[src/rtl/fetch_pkg.sv]
// Shared types and constants for the instruction fetch stage.
package fetch_pkg;

  typedef enum logic [1:0] {
    ST_REQ  = 2'd0,
    ST_WAIT = 2'd1,
    ST_HOLD = 2'd2,
    ST_DROP = 2'd3
  } fetch_state_e;

  localparam logic [31:0] NOP_INSTR = 32'h0000_0013;
  localparam int unsigned PC_STEP   = 4;

endpackage

[src/rtl/fetch_stage.sv]
// Instruction fetch: one outstanding imem request, presents {pc, instr} to decode
// on a valid/ready handshake and asks the PC to advance on acceptance.
module fetch_stage #(
  parameter int unsigned       ADDR_W    = 32,
  parameter int unsigned       DATA_W    = 32,
  parameter logic [DATA_W-1:0] NOP_INSTR = DATA_W'(fetch_pkg::NOP_INSTR)
) (
  input  logic              clk,
  input  logic              rst,
  input  logic [ADDR_W-1:0] pc_in,
  output logic              pc_inc_en,
  input  logic              flush,
  output logic              imem_req_valid,
  input  logic              imem_req_ready,
  output logic [ADDR_W-1:0] imem_req_addr,
  input  logic              imem_rsp_valid,
  input  logic [DATA_W-1:0] imem_rsp_data,
  output logic              if_valid,
  input  logic              if_ready,
  output logic [ADDR_W-1:0] if_pc,
  output logic [DATA_W-1:0] if_instr,
  output logic              if_fault
);
  import fetch_pkg::*;

  fetch_state_e      state_q, state_d;
  logic [ADDR_W-1:0] pc_q, pc_d;
  logic              if_valid_q, if_valid_d;
  logic [ADDR_W-1:0] if_pc_q, if_pc_d;
  logic [DATA_W-1:0] if_instr_q, if_instr_d;
  logic              if_fault_q, if_fault_d;
  logic              aligned;

  assign aligned = (pc_in[1:0] == 2'b00);

  // Next-state, next-output and handshake logic.
  always_comb begin
    state_d        = state_q;
    pc_d           = pc_q;
    if_valid_d     = if_valid_q;
    if_pc_d        = if_pc_q;
    if_instr_d     = if_instr_q;
    if_fault_d     = if_fault_q;
    pc_inc_en      = 1'b0;
    imem_req_valid = 1'b0;
    imem_req_addr  = pc_in;

    case (state_q)
      ST_REQ: begin
        imem_req_valid = aligned & ~rst;
        if (aligned) begin
          if (imem_req_ready) begin
            pc_d    = pc_in;
            state_d = flush ? ST_DROP : ST_WAIT;
          end
        end else if (!flush) begin
          // Misaligned PC: report a fault with a NOP instead of fetching.
          if_valid_d = 1'b1;
          if_fault_d = 1'b1;
          if_instr_d = NOP_INSTR;
          if_pc_d    = pc_in;
          state_d    = ST_HOLD;
        end
      end
      ST_WAIT: begin
        if (imem_rsp_valid) begin
          if (!flush) begin
            if_valid_d = 1'b1;
            if_fault_d = 1'b0;
            if_instr_d = imem_rsp_data;
            if_pc_d    = pc_q;
            state_d    = ST_HOLD;
          end else begin
            state_d = ST_REQ;
          end
        end else if (flush) begin
          state_d = ST_DROP;
        end
      end
      ST_DROP: begin
        if (imem_rsp_valid) state_d = ST_REQ;
      end
      ST_HOLD: begin
        // Flush wins over a same-cycle accept.
        if (flush) begin
          if_valid_d = 1'b0;
          state_d    = ST_REQ;
        end else if (if_ready) begin
          pc_inc_en  = if_valid_q;
          if_valid_d = 1'b0;
          state_d    = ST_REQ;
        end
      end
      default: state_d = ST_REQ;
    endcase
  end

  always_ff @(posedge clk or posedge rst) begin
    if (rst) begin
      state_q    <= ST_REQ;
      pc_q       <= '0;
      if_valid_q <= 1'b0;
      if_pc_q    <= '0;
      if_instr_q <= NOP_INSTR;
      if_fault_q <= 1'b0;
    end else begin
      state_q    <= state_d;
      pc_q       <= pc_d;
      if_valid_q <= if_valid_d;
      if_pc_q    <= if_pc_d;
      if_instr_q <= if_instr_d;
      if_fault_q <= if_fault_d;
    end
  end

  assign if_valid = if_valid_q;
  assign if_pc    = if_pc_q;
  assign if_instr = if_instr_q;
  assign if_fault = if_fault_q;

`ifndef SYNTHESIS
  // A response with no request outstanding means the memory broke protocol.
  always_ff @(posedge clk) begin
    if (!rst) begin
      assert (!(imem_rsp_valid && (state_q == ST_REQ || state_q == ST_HOLD)))
        else $error("fetch_stage: imem_rsp_valid with no request outstanding");
    end
  end
`endif

endmodule

[config.mk]
export PLATFORM = ihp-sg13g2
export DESIGN_NAME = fetch_stage
export DESIGN_NICKNAME = d
export VERILOG_FILES = /design/src/rtl/fetch_pkg.sv /design/src/rtl/fetch_stage.sv
export SDC_FILE = /design/constraint.sdc
export NUM_CORES = 1
export LEC_CHECK = 0
export BUFFER_PORTS_ARGS = -buffer_cell sg13g2_buf_2
export CAP_MARGIN = 20
export CORE_MARGIN = 17
export CORE_UTILIZATION = 51
export DETAILED_ROUTE_END_ITERATION = 10
export GPL_TIMING_DRIVEN = 0
export PLACE_DENSITY = 0.91
export SETUP_SLACK_MARGIN = 0.15
export SLEW_MARGIN = 20
export SYNTH_ARGS = -nofsm -noshare
export SYNTH_HDL_FRONTEND = slang
export SYNTH_SLANG_ARGS = --single-unit
[constraint.sdc]
create_clock -name clk -period 2.2 [get_ports clk]
set_input_delay 0.11 -clock clk [delete_from_list [all_inputs] [get_ports clk]]
set_output_delay 0.11 -clock clk [all_outputs]
set_load 0.02 [all_outputs]
==> results of run 1 <==
==> routing by layer <==
metal | vias up | part of all wire, % | track usage (%)
Metal1 | 1744 | - | -
Metal2 | 1626 | 56 | 24.5
Metal3 | 49 | 43 | 14.6
Metal4 | 0 | 0.85 | 0
Metal5 | - | 0 | 0
==> cells in the mapped netlist (all sizes together) (2+ instances only) <==
cell type and instances:
mux2 127, dfrbpq 100, nor2 6, and2 32
inv 5, nand2 3, nor3 2, buf 50
a21oi 2, nor4 2, nor2b 2, nand2b 3
a21o 2, o21ai 2
==> how the worst min path moves through the flow <==
stage	cells past startpoint	start	slack (ns)	end
after floorplan	1	imem_req_ready	0.23	state_q[0]$_DFFE_PP0P_
after global placement	1	pc_q[0]$_DFFE_PP0P_	0.26	pc_q[0]$_DFFE_PP0P_
after detailed placement	1	pc_q[1]$_DFFE_PP0P_	0.27	pc_q[1]$_DFFE_PP0P_
after CTS	3	imem_rsp_data[0]	0.0001	if_instr[0]$_DFFE_PP1P_
after global routing	3	imem_rsp_data[27]	0.006	if_instr[27]$_DFFE_PP0P_
final	3	imem_rsp_data[0]	0.01	if_instr[0]$_DFFE_PP1P_
==> stage by stage <==
step,TNS [ns],util (%)
after floorplan,0,-
after global placement,-43.40,62.2
after detailed placement,0,63.8
after CTS,0,70.1
after global routing,0,70.1
final,0,70.1
==> cell families after synthesis <==
family          Yosys count  share of synthesized area, %
compound gates            7                         0.914
flops                   100                          58.7
buf+inv                  55                          6.74
simple gates             52                          5.81
mux                     127                          27.6
xor+xnor                  1                         0.174
==> layout make-up <==
type,count,area [sq um]
plain buffers,50,535
clock buffers,17,392
clock inverters,12,65.3
fillers,660,4740
inverters,5,27.2
multi-input cells,187,2880
flip-flops and latches,100,4900
repair buffers,237,2330
==> critical path: cells and delay by family (launching register included) <==
family        cells  cell delay (ns)
buf+inv           5             0.95
flops             1             0.19
mux               1             0.22
simple gates      2             0.27
==> flip-flops by register name, indices dropped and copies added (netlist names) <==
name / flops
if_fault: 1
if_instr: 32
if_pc: 32
if_valid: 1
pc_q: 32
state_q: 2
==> power groups by stage <==
stage / Combinational, uW / Sequential (uW) / Clock [uW]
floorplan: 786 / 3790 / 0
global placement: 1470 / 3620 / 0
detailed placement: 1550 / 3630 / 0
CTS: 1580 / 3620 / 1040
global route: 1690 / 3670 / 1100
finish: 1570 / 3620 / 1020
==> impl_metrics.xml, run 1 <==
<?xml version="1.0" encoding="UTF-8"?>
<metrics>
  <group name="status">
    <metric name="outcome" unit="">finished, violations left</metric>
    <metric name="violations" unit="">fanout limit</metric>
  </group>
  <group name="global_routing">
    <metric name="global_route_wire_length_before_repair" unit="mm">27.8</metric>
    <metric name="global_route.usage.total" unit="%">9.49</metric>
    <metric name="largest_net_degree_at_the_start_of_global_routing" unit="">17</metric>
    <metric name="grt_pass1_vias" unit="">3803</metric>
    <metric name="initial_antenna_violation_count" unit="">0</metric>
    <metric name="grt-ovfl-total" unit="">0</metric>
  </group>
  <group name="place">
    <metric name="portBuffers" unit="">169</metric>
    <metric name="place_congestion" unit="">0.577</metric>
    <metric name="detailedPlace.worstSlack" unit="ns">0.442</metric>
    <metric name="placed_cells_incl_taps" unit="">546</metric>
    <metric name="placedInstanceArea" unit="sq um">10100</metric>
    <metric name="place.detailed.hpwl" unit="mm">13.8</metric>
  </group>
  <group name="sta">
    <metric name="hold_viol_final" unit="">0</metric>
    <metric name="grt_setup_unrepaired" unit="">false</metric>
    <metric name="post-route-period-util" unit="%">80.1</metric>
    <metric name="tightestPinTransition" unit="ns">0.330</metric>
    <metric name="worst_clock_skew" unit="ns">0.00455</metric>
    <metric name="fin_worst_hold_slack" unit="ns">0.0128</metric>
    <metric name="setup_violations" unit="">0</metric>
    <metric name="fmaxAchievable" unit="MHz">568</metric>
    <metric name="final-max-slew-violation-count" unit="">0</metric>
    <metric name="fin_ws" unit="ns">0.439</metric>
    <metric name="drv_fanout" unit="">1</metric>
    <metric name="final_period_minus_worst_setup_slack" unit="ns">1.76</metric>
    <metric name="relative_slew_slack" unit="%">86.8</metric>
  </group>
  <group name="clocking">
    <metric name="cts_setup_buffers" unit="">0</metric>
    <metric name="cts.reportedPaths.clkPinSlew" unit="ns">0.04</metric>
    <metric name="number_of_buffers_created_by_cts" unit="">17</metric>
    <metric name="h-tree-depth" unit="">4</metric>
    <metric name="clock_sink_count" unit="">100</metric>
    <metric name="clockRootBuffer" unit="">sg13g2_buf_4</metric>
    <metric name="longest_clk_path_bufs" unit="">2</metric>
    <metric name="cts_tree" unit="">done</metric>
    <metric name="number_of_gates_resized_after_cts" unit="">0</metric>
    <metric name="clk-insertion-delay-late" unit="ns">0.33</metric>
    <metric name="post_cts_hold_buffer_count" unit="">33</metric>
  </group>
  <group name="logic_synthesis">
    <metric name="post-synth-top-area-cell" unit="">sg13g2_dfrbpq_1</metric>
    <metric name="synth_area" unit="sq um">8340</metric>
    <metric name="synth-seq-area-share" unit="%">58.7</metric>
    <metric name="syn_inst" unit="">342</metric>
    <metric name="synth_ff_type" unit="">sg13g2_dfrbpq_1</metric>
    <metric name="number_of_unique_standard_cell_types_used_by_synthesis" unit="">22</metric>
    <metric name="synth_warnings" unit="">1</metric>
    <metric name="synth_area_per_cell" unit="sq um">24.4</metric>
    <metric name="synthTopCellsByArea" unit="">sg13g2_dfrbpq_1 59%, sg13g2_mux2_1 28%, sg13g2_and2_1 3.5%</metric>
    <metric name="synth.ff_latch_count" unit="">100</metric>
    <metric name="syn_nets" unit="">412</metric>
    <metric name="netlist.area_leader.share" unit="%">58.7</metric>
  </group>
  <group name="layout">
    <metric name="leading_cell_type_in_the_layout_fill_and_taps_excluded" unit="">sg13g2_buf_2</metric>
    <metric name="final-instance-count-excl-fill" unit="">608</metric>
    <metric name="nets" unit="">668</metric>
    <metric name="share_of_cells_above_drive_strength_1" unit="%">33.4</metric>
    <metric name="finalInstanceArea" unit="sq um">11100</metric>
    <metric name="syn_to_final_growth" unit="%">33.4</metric>
    <metric name="antenna_cell_count" unit="">0</metric>
    <metric name="layout.cells.most_common_list" unit="">171 x sg13g2_buf_2, 127 x sg13g2_mux2_1, 100 x sg13g2_dfrbpq_1</metric>
  </group>
  <group name="flow_run">
    <metric name="maxCapViolations" unit="">0</metric>
  </group>
  <group name="die">
    <metric name="tapCellCount" unit="">0</metric>
    <metric name="design.portCount" unit="">170</metric>
    <metric name="coreArea" unit="sq um">15900</metric>
    <metric name="fp.dieH" unit="um">162</metric>
    <metric name="floorplan.die_area" unit="sq um">26200</metric>
    <metric name="placement_rows" unit="">33</metric>
    <metric name="die_w" unit="um">162</metric>
    <metric name="floorplan.initialDensity" unit="%">52.6</metric>
  </group>
  <group name="detailed_routing">
    <metric name="metal3RoutedLength" unit="mm">7.88</metric>
    <metric name="wl_metal2" unit="mm">10.2</metric>
    <metric name="metal4RoutedLength" unit="um">155</metric>
    <metric name="drt-total-wl" unit="mm">18.3</metric>
    <metric name="dr.pass1.iters" unit="">4</metric>
    <metric name="detail_route.vias_per_cell" unit="">5.62</metric>
    <metric name="drc_errors" unit="">0</metric>
    <metric name="wire_per_inst" unit="um">30.1</metric>
    <metric name="detail_route.iter0.violations" unit="">140</metric>
    <metric name="antenna_violating_nets_post_route" unit="">0</metric>
    <metric name="vias" unit="">3419</metric>
  </group>
  <group name="pwr">
    <metric name="pwr-share-clk" unit="%">16.5</metric>
    <metric name="leak_pwr" unit="uW">0.400</metric>
    <metric name="power_switching" unit="uW">1400</metric>
    <metric name="worst_ir_drop_vdd" unit="uV">6900</metric>
    <metric name="p_seq_share" unit="%">58.2</metric>
    <metric name="p_int" unit="uW">4810</metric>
    <metric name="power_total" unit="uW">6210</metric>
    <metric name="power.share.switching" unit="%">22.6</metric>
    <metric name="combinationalPowerShare" unit="%">25.3</metric>
    <metric name="pwr_density_cell" unit="nW/um^2">558</metric>
  </group>
  <group name="setup_path">
    <metric name="ff2ff_setup_slack" unit="ns">0.44</metric>
    <metric name="timing.rr.start" unit="">state_q[0]$_DFFE_PP0P_</metric>
    <metric name="timing.critical_path.slowest_cell_delay" unit="ns">0.28</metric>
    <metric name="reg2reg_end" unit="">if_instr[13]$_DFFE_PP0P_</metric>
    <metric name="critPathMostFrequentCell" unit="">sg13g2_buf_1</metric>
    <metric name="critical_path_origin" unit="">state_q[0]$_DFFE_PP0P_</metric>
    <metric name="crit_fanout" unit="">8</metric>
    <metric name="critical_path.startpoint_type" unit="">flip-flop</metric>
    <metric name="critical_path.cell_chain" unit="">buf_1 &gt; nor3_1 &gt; nor4_2 &gt; buf_8 &gt; buf_1 &gt; buf_8 &gt; buf_1 &gt; mux2_1</metric>
    <metric name="critPathKind" unit="">reg2reg</metric>
    <metric name="worst_setup_path_endpoint" unit="">if_instr[13]$_DFFE_PP0P_</metric>
    <metric name="worst_ep_arrival_time" unit="ns">1.97</metric>
    <metric name="setup.worst_path.end_class" unit="">flip-flop</metric>
    <metric name="worst-r2r-cell-count" unit="">8</metric>
    <metric name="data_required_critical_path" unit="ns">2.41</metric>
    <metric name="slowest_stage" unit="">sg13g2_buf_1</metric>
  </group>
  <group name="hold_path">
    <metric name="holdCritPathClass" unit="">in2reg</metric>
  </group>
</metrics>
No activity file was read; power rests on OpenSTA's default activity.
==> inputs of run 2 (changes only) <==
Settings changed: CORE_UTILIZATION 51 to 46, PLACE_DENSITY 0.91 to 0.87.
Clock period 2.2 ns to 1.6 ns, I/O delays scaled along.
==> run 2 against run 1 <==
Effect of this change:
- the flow still finishes with violations (fanout limit)
- via count is 5.1% higher
- sequential cell count stayed put
- die area is 8.5% higher
- clock power is 38% higher
- clock skew is 0.0016 ns lower
- worst setup slack worse by 0.19 ns
- core utilization is 4.0 points lower
- count of clock-buffer cells in the layout stayed put
- largest cell class unchanged
==> impl_metrics.xml, run 2 (synthesis results as in run 1) <==
<?xml version="1.0" encoding="UTF-8"?>
<metrics>
  <group name="status">
    <metric name="outcome" unit="">finished, violations left</metric>
    <metric name="violations" unit="">fanout limit</metric>
  </group>
  <group name="die">
    <metric name="coreArea" unit="sq um">17700</metric>
    <metric name="design.portCount" unit="">170</metric>
    <metric name="die_w" unit="um">169</metric>
    <metric name="floorplan.die_area" unit="sq um">28400</metric>
    <metric name="tapCellCount" unit="">0</metric>
    <metric name="placement_rows" unit="">35</metric>
    <metric name="floorplan.initialDensity" unit="%">47.1</metric>
    <metric name="fp.dieH" unit="um">169</metric>
  </group>
  <group name="sta">
    <metric name="drv_fanout" unit="">1</metric>
    <metric name="final_period_minus_worst_setup_slack" unit="ns">1.35</metric>
    <metric name="grt_setup_unrepaired" unit="">false</metric>
    <metric name="worst_clock_skew" unit="ns">0.00297</metric>
    <metric name="fmaxAchievable" unit="MHz">739</metric>
    <metric name="final-max-slew-violation-count" unit="">0</metric>
    <metric name="hold_viol_final" unit="">0</metric>
    <metric name="post-route-period-util" unit="%">84.6</metric>
    <metric name="tightestPinTransition" unit="ns">0.277</metric>
    <metric name="relative_slew_slack" unit="%">89.0</metric>
    <metric name="setup_violations" unit="">0</metric>
  </group>
  <group name="pwr">
    <metric name="p_int" unit="uW">6680</metric>
    <metric name="worst_ir_drop_vdd" unit="uV">9370</metric>
    <metric name="p_seq_share" unit="%">57.6</metric>
    <metric name="pwr-share-clk" unit="%">16.4</metric>
    <metric name="combinationalPowerShare" unit="%">26.1</metric>
    <metric name="pwr_density_cell" unit="nW/um^2">737</metric>
    <metric name="power_switching" unit="uW">1950</metric>
    <metric name="leak_pwr" unit="uW">0.486</metric>
    <metric name="power.share.switching" unit="%">22.5</metric>
  </group>
  <group name="layout">
    <metric name="syn_to_final_growth" unit="%">40.4</metric>
    <metric name="multiInputGateArea" unit="sq um">2880</metric>
    <metric name="finalInstanceArea" unit="sq um">11700</metric>
    <metric name="share_of_cells_above_drive_strength_1" unit="%">33.1</metric>
    <metric name="leading_cell_type_in_the_layout_fill_and_taps_excluded" unit="">sg13g2_buf_2</metric>
    <metric name="final-instance-count-excl-fill" unit="">643</metric>
    <metric name="antenna_cell_count" unit="">0</metric>
    <metric name="fill_cell_instance_count_of_the_final_layout" unit="">792</metric>
    <metric name="layout.cells.most_common_list" unit="">176 x sg13g2_buf_2, 127 x sg13g2_mux2_1, 100 x sg13g2_dfrbpq_1</metric>
    <metric name="nets" unit="">703</metric>
    <metric name="area.sequential" unit="sq um">4900</metric>
  </group>
  <group name="global_routing">
    <metric name="global_route.usage.total" unit="%">9.05</metric>
    <metric name="global_route_wire_length_before_repair" unit="mm">28.8</metric>
    <metric name="grt_pass1_vias" unit="">3917</metric>
    <metric name="grt-ovfl-total" unit="">0</metric>
    <metric name="largest_net_degree_at_the_start_of_global_routing" unit="">17</metric>
    <metric name="initial_antenna_violation_count" unit="">0</metric>
  </group>
  <group name="setup_path">
    <metric name="worst_setup_path_endpoint" unit="">if_pc[21]$_DFFE_PP0P_</metric>
    <metric name="data_required_critical_path" unit="ns">1.82</metric>
    <metric name="critPathKind" unit="">reg2reg</metric>
    <metric name="timing.rr.start" unit="">state_q[1]$_DFFE_PP0P_</metric>
    <metric name="ff2ff_setup_slack" unit="ns">0.25</metric>
    <metric name="critical_path.startpoint_type" unit="">flip-flop</metric>
    <metric name="worst_ep_arrival_time" unit="ns">1.57</metric>
    <metric name="reg2reg_end" unit="">if_pc[21]$_DFFE_PP0P_</metric>
    <metric name="worst-r2r-cell-count" unit="">6</metric>
    <metric name="setup.worst_path.end_class" unit="">flip-flop</metric>
    <metric name="critical_path_origin" unit="">state_q[1]$_DFFE_PP0P_</metric>
    <metric name="crit_fanout" unit="">8</metric>
  </group>
  <group name="clocking">
    <metric name="clock_sink_count" unit="">100</metric>
    <metric name="cts_tree" unit="">done</metric>
    <metric name="number_of_buffers_created_by_cts" unit="">17</metric>
    <metric name="cts.reportedPaths.clkPinSlew" unit="ns">0.04</metric>
    <metric name="h-tree-depth" unit="">4</metric>
    <metric name="longest_clk_path_bufs" unit="">2</metric>
    <metric name="clockRootBuffer" unit="">sg13g2_buf_4</metric>
    <metric name="clk-insertion-delay-late" unit="ns">0.33</metric>
  </group>
  <group name="place">
    <metric name="place_congestion" unit="">0.545</metric>
    <metric name="place.detailed.hpwl" unit="mm">14.1</metric>
    <metric name="portBuffers" unit="">169</metric>
    <metric name="placed_cells_incl_taps" unit="">545</metric>
    <metric name="placedInstanceArea" unit="sq um">10100</metric>
  </group>
  <group name="detailed_routing">
    <metric name="vias" unit="">3594</metric>
    <metric name="metal4RoutedLength" unit="um">425</metric>
    <metric name="dr.pass1.iters" unit="">4</metric>
    <metric name="drt-total-wl" unit="mm">19.7</metric>
    <metric name="detail_route.iter0.violations" unit="">140</metric>
    <metric name="wl_metal2" unit="mm">11.2</metric>
    <metric name="antenna_violating_nets_post_route" unit="">0</metric>
    <metric name="detail_route.vias_per_cell" unit="">5.59</metric>
    <metric name="metal3RoutedLength" unit="mm">8.15</metric>
    <metric name="wire_per_inst" unit="um">30.7</metric>
    <metric name="drc_errors" unit="">0</metric>
  </group>
  <group name="flow_run">
    <metric name="maxCapViolations" unit="">0</metric>
  </group>
  <group name="hold_path">
    <metric name="holdCritPathClass" unit="">in2reg</metric>
  </group>
</metrics>
-- run 2: final cells by class --
| cell class | count | area share (%) |
|---|---|---|
| sequential | 100 | 41.8 |
| timing repair buffer | 272 | 24.8 |
| clock buffer | 17 | 3.35 |
| inverter | 5 | 0.248 |
| clock inverter | 12 | 0.558 |
| buffer | 50 | 4.57 |
| multi-input combinational | 187 | 24.6 |
-- run 2: power groups by stage --
stage	combinational (uW)	clock (uW)	sequential, uW
floorplan	1080	0	5210
global placement	2030	0	4970
detailed placement	2140	0	4990
CTS	2230	1440	4970
global route	2400	1530	5040
finish	2250	1410	4970
-- run 2: critical path: stages, from the launching register on --
cell	delay, ns
sg13g2_dfrbpq_1	0.27
sg13g2_nand2b_1	0.11
sg13g2_buf_2	0.13
sg13g2_buf_4	0.14
sg13g2_buf_1	0.23
sg13g2_mux2_1	0.23
sg13g2_mux2_1	0.12
-- run 2: layer usage --
layer	global-route usage [%]	up-vias	part of all wire (%)
Metal1	-	1816	-
Metal2	23.7	1720	57
Metal3	13.7	58	41
Metal4	0.0641	0	2.2
Metal5	0	-	0
-- run 2: worst min path at each step --
stage	startpoint	endpoint	cells past startpoint
6_report	imem_rsp_data[30]	if_instr[30]$_DFFE_PP0P_	3
5_1_grt	imem_rsp_data[30]	if_instr[30]$_DFFE_PP0P_	3
4_1_cts	imem_rsp_data[23]	if_instr[23]$_DFFE_PP0P_	3
3_5_place_dp	pc_q[0]$_DFFE_PP0P_	pc_q[0]$_DFFE_PP0P_	1
3_3_place_gp	pc_q[1]$_DFFE_PP0P_	pc_q[1]$_DFFE_PP0P_	1
2_1_floorplan	imem_req_ready	state_q[0]$_DFFE_PP0P_	1
-- run 2: per-stage QoR --
stage / worst slack (ns) / utilization (%) / total power [uW] / TNS [ns] / hold WS, ns
2_1_floorplan: 0.424 / - / 6290 / 0 / 0.204
3_5_place_dp: -0.276 / 57.1 / 7130 / -8.86 / 0.266
6_report: 0.246 / 66.1 / 8630 / 0 / 0.0208
5_1_grt: 0.169 / 66.1 / 8970 / 0 / 0.00683
3_3_place_gp: -0.00416 / 55.7 / 6990 / -0.00416 / 0.264
4_1_cts: 0.153 / 64.8 / 8640 / 0 / 0.000837
-- run 2: repair_timing --
item                                    in CTS  in global routing
pin swaps                                    1                  2
hold buffers                                53                 11
endpoints found under the setup margin      53                 65
gates cloned                                 0                  0
resized for setup                            9                  3
hold endpoints to repair                    51                 11
setup buffers                                1                  4
==> inputs of run 3 (changes only) <==
Clock period 1.6 ns to 1.2 ns, I/O delays scaled along.
==> run 3 against run 2 <==
Effect of this change:
- sequential power increased by 33%
- combinational power increased by 64%
- worst setup slack got worse by 0.21 ns
- largest cell class unchanged
- non-clock buffer count increased by 32
- the run still ends with fanout limit unresolved
==> impl_metrics.xml, run 3 (synthesis results as in run 1) <==
<?xml version="1.0" encoding="UTF-8"?>
<metrics>
  <group name="status">
    <metric name="outcome" unit="">finished, violations left</metric>
    <metric name="violations" unit="">fanout limit</metric>
  </group>
  <group name="detailed_routing">
    <metric name="detail_route.iter0.violations" unit="">166</metric>
    <metric name="dr.pass1.iters" unit="">4</metric>
    <metric name="vias" unit="">3739</metric>
    <metric name="wire_per_inst" unit="um">30.4</metric>
    <metric name="drt-total-wl" unit="mm">20.5</metric>
    <metric name="antenna_violating_nets_post_route" unit="">0</metric>
    <metric name="detail_route.vias_per_cell" unit="">5.54</metric>
    <metric name="drc_errors" unit="">0</metric>
  </group>
  <group name="clocking">
    <metric name="clk-insertion-delay-late" unit="ns">0.34</metric>
    <metric name="number_of_buffers_created_by_cts" unit="">17</metric>
    <metric name="clockRootBuffer" unit="">sg13g2_buf_4</metric>
    <metric name="cts.reportedPaths.clkPinSlew" unit="ns">0.04</metric>
    <metric name="longest_clk_path_bufs" unit="">2</metric>
    <metric name="clock_sink_count" unit="">100</metric>
    <metric name="h-tree-depth" unit="">4</metric>
    <metric name="cts_tree" unit="">done</metric>
  </group>
  <group name="hold_path">
    <metric name="holdCritPathClass" unit="">in2reg</metric>
    <metric name="worstHoldPathCells" unit="">4</metric>
  </group>
  <group name="sta">
    <metric name="hold_viol_final" unit="">0</metric>
    <metric name="drv_fanout" unit="">1</metric>
    <metric name="setup_tns" unit="ns">0</metric>
    <metric name="final-max-slew-violation-count" unit="">0</metric>
    <metric name="worst_clock_skew" unit="ns">0.00907</metric>
    <metric name="final_period_minus_worst_setup_slack" unit="ns">1.17</metric>
    <metric name="setup_violations" unit="">0</metric>
    <metric name="tightestPinTransition" unit="ns">0.251</metric>
    <metric name="relative_slew_slack" unit="%">90.0</metric>
    <metric name="post-route-period-util" unit="%">97.2</metric>
    <metric name="fmaxAchievable" unit="MHz">857</metric>
    <metric name="grt_setup_unrepaired" unit="">true</metric>
  </group>
  <group name="global_routing">
    <metric name="largest_net_degree_at_the_start_of_global_routing" unit="">17</metric>
    <metric name="grt_pass1_vias" unit="">4030</metric>
    <metric name="initial_antenna_violation_count" unit="">0</metric>
    <metric name="global_route_wire_length_before_repair" unit="mm">30.3</metric>
    <metric name="global_route.usage.total" unit="%">9.60</metric>
    <metric name="grt-ovfl-total" unit="">0</metric>
  </group>
  <group name="setup_path">
    <metric name="setup.worst_path.end_class" unit="">primary output</metric>
    <metric name="data_required_critical_path" unit="ns">1.14</metric>
    <metric name="critPathKind" unit="">reg2out</metric>
    <metric name="worst_ep_arrival_time" unit="ns">1.11</metric>
    <metric name="worst-r2r-cell-count" unit="">8</metric>
    <metric name="crit_fanout" unit="">5</metric>
    <metric name="critical_path.startpoint_type" unit="">flip-flop</metric>
  </group>
  <group name="place">
    <metric name="place_congestion" unit="">0.568</metric>
    <metric name="place.detailed.hpwl" unit="mm">13.9</metric>
    <metric name="portBuffers" unit="">169</metric>
    <metric name="placed_cells_incl_taps" unit="">546</metric>
  </group>
  <group name="pwr">
    <metric name="p_seq_share" unit="%">54.2</metric>
    <metric name="combinationalPowerShare" unit="%">30.3</metric>
    <metric name="pwr_density_cell" unit="nW/um^2">946</metric>
    <metric name="p_int" unit="uW">9470</metric>
    <metric name="power_switching" unit="uW">2730</metric>
    <metric name="power.share.switching" unit="%">22.4</metric>
    <metric name="pwr-share-clk" unit="%">15.4</metric>
    <metric name="leak_pwr" unit="uW">0.454</metric>
    <metric name="worst_ir_drop_vdd" unit="uV">9700</metric>
  </group>
  <group name="layout">
    <metric name="syn_to_final_growth" unit="%">54.6</metric>
    <metric name="fill_cell_instance_count_of_the_final_layout" unit="">673</metric>
    <metric name="leading_cell_type_in_the_layout_fill_and_taps_excluded" unit="">sg13g2_buf_2</metric>
    <metric name="share_of_cells_above_drive_strength_1" unit="%">35.9</metric>
    <metric name="area.sequential" unit="sq um">4900</metric>
    <metric name="antenna_cell_count" unit="">0</metric>
    <metric name="layout.cells.most_common_list" unit="">176 x sg13g2_buf_2, 127 x sg13g2_mux2_1, 98 x sg13g2_dfrbpq_1</metric>
    <metric name="final-instance-count-excl-fill" unit="">675</metric>
    <metric name="multiInputGateArea" unit="sq um">2900</metric>
    <metric name="nets" unit="">735</metric>
  </group>
  <group name="die">
    <metric name="fp.dieH" unit="um">169</metric>
    <metric name="floorplan.die_area" unit="sq um">28400</metric>
    <metric name="design.portCount" unit="">170</metric>
    <metric name="coreArea" unit="sq um">17700</metric>
    <metric name="placement_rows" unit="">35</metric>
    <metric name="die_w" unit="um">169</metric>
    <metric name="floorplan.initialDensity" unit="%">47.1</metric>
    <metric name="tapCellCount" unit="">0</metric>
  </group>
  <group name="flow_run">
    <metric name="maxCapViolations" unit="">0</metric>
  </group>
</metrics>
## run 3: cell count changes in the layout (fill, tap and decap cells not counted), moves of 2 or more
| cell | previous run | this run |
|---|---|---|
| sg13g2_buf_4 | 7 | 3 |
| sg13g2_buf_8 | 26 | 29 |
| sg13g2_nor3_2 | 0 | 2 |
| sg13g2_dfrbpq_1 | 100 | 98 |
| sg13g2_buf_16 | 0 | 23 |
| sg13g2_dlygate4sd3_1 | 64 | 67 |
| sg13g2_nor3_1 | 2 | 0 |
| sg13g2_dfrbpq_2 | 0 | 2 |
| sg13g2_buf_1 | 66 | 73 |
## run 3: layer usage
layer	track usage (%)	routed length (um)	up-vias
Metal5	0	0	-
Metal3	14.1	8330	90
Metal1	-	-	1888
Metal4	0.401	681	0
Metal2	25.3	11500	1761
## run 3: worst paths after layout
| check | slack, ns | end | startpoint |
|---|---|---|---|
| max | 0.03 | pc_inc_en | state_q[0]$_DFFE_PP0P_ |
| min | 0.03 | if_fault$_DFFE_PP0P_ | flush |
| max reg2reg | 0.04 | if_instr[27]$_DFFE_PP0P_ | state_q[0]$_DFFE_PP0P_ |
| min reg2reg | 0.28 | pc_q[1]$_DFFE_PP0P_ | pc_q[1]$_DFFE_PP0P_ |
| max in group asynchronous | 0.67 | if_instr[3]$_DFFE_PP0P_ | rst |
| min in group asynchronous | 0.19 | pc_q[31]$_DFFE_PP0P_ | rst |
## run 3: critical path, stage by stage (launching register included)
cell and delay, ns:
sg13g2_dfrbpq_2 0.19, sg13g2_buf_8 0.08, sg13g2_buf_1 0.07, sg13g2_buf_2 0.08, sg13g2_nand2b_2 0.11, sg13g2_nor3_2 0.10, sg13g2_buf_2 0.13
## run 3: repair_timing
item | CTS | global route
pin swaps | 4 | 4
hold endpoints to repair | 65 | 0
hold buffers | 68 | 0
gates resized for setup | 59 | 38
setup buffers | 12 | 21
setup endpoints to repair | 97 | 93
## run 3: layout make-up
class	count	area share, %
repair buffers	304	29.7
plain buffers	50	5.98
clock inverters	12	0.506
clock buffers	17	3.04
flip-flops and latches	100	38.0
multi-input cells	187	22.5
inverters	5	0.253
## run 3: through the flow
stage	instance area [sq um]	hold WS (ns)	util [%]	setup slack (ns)	total power, uW
after detailed placement	10100	0.268	57.2	-0.670	9500
after global routing	12900	0.0410	72.8	-0.00444	12700
after global placement	9880	0.264	55.8	0.0989	9320
after floorplan	8350	0.180	-	0.228	8380
after CTS	12200	0.00101	69.0	0.0724	11900
final	12900	0.0328	72.8	0.0331	12200
## run 3: power groups by stage
stage | sequential (uW) | clock, uW | combinational, uW
floorplan | 6940 | 0 | 1440
global placement | 6610 | 0 | 2710
detailed placement | 6640 | 0 | 2860
CTS | 6620 | 1900 | 3330
global route | 6710 | 2030 | 3930
finish | 6620 | 1880 | 3700
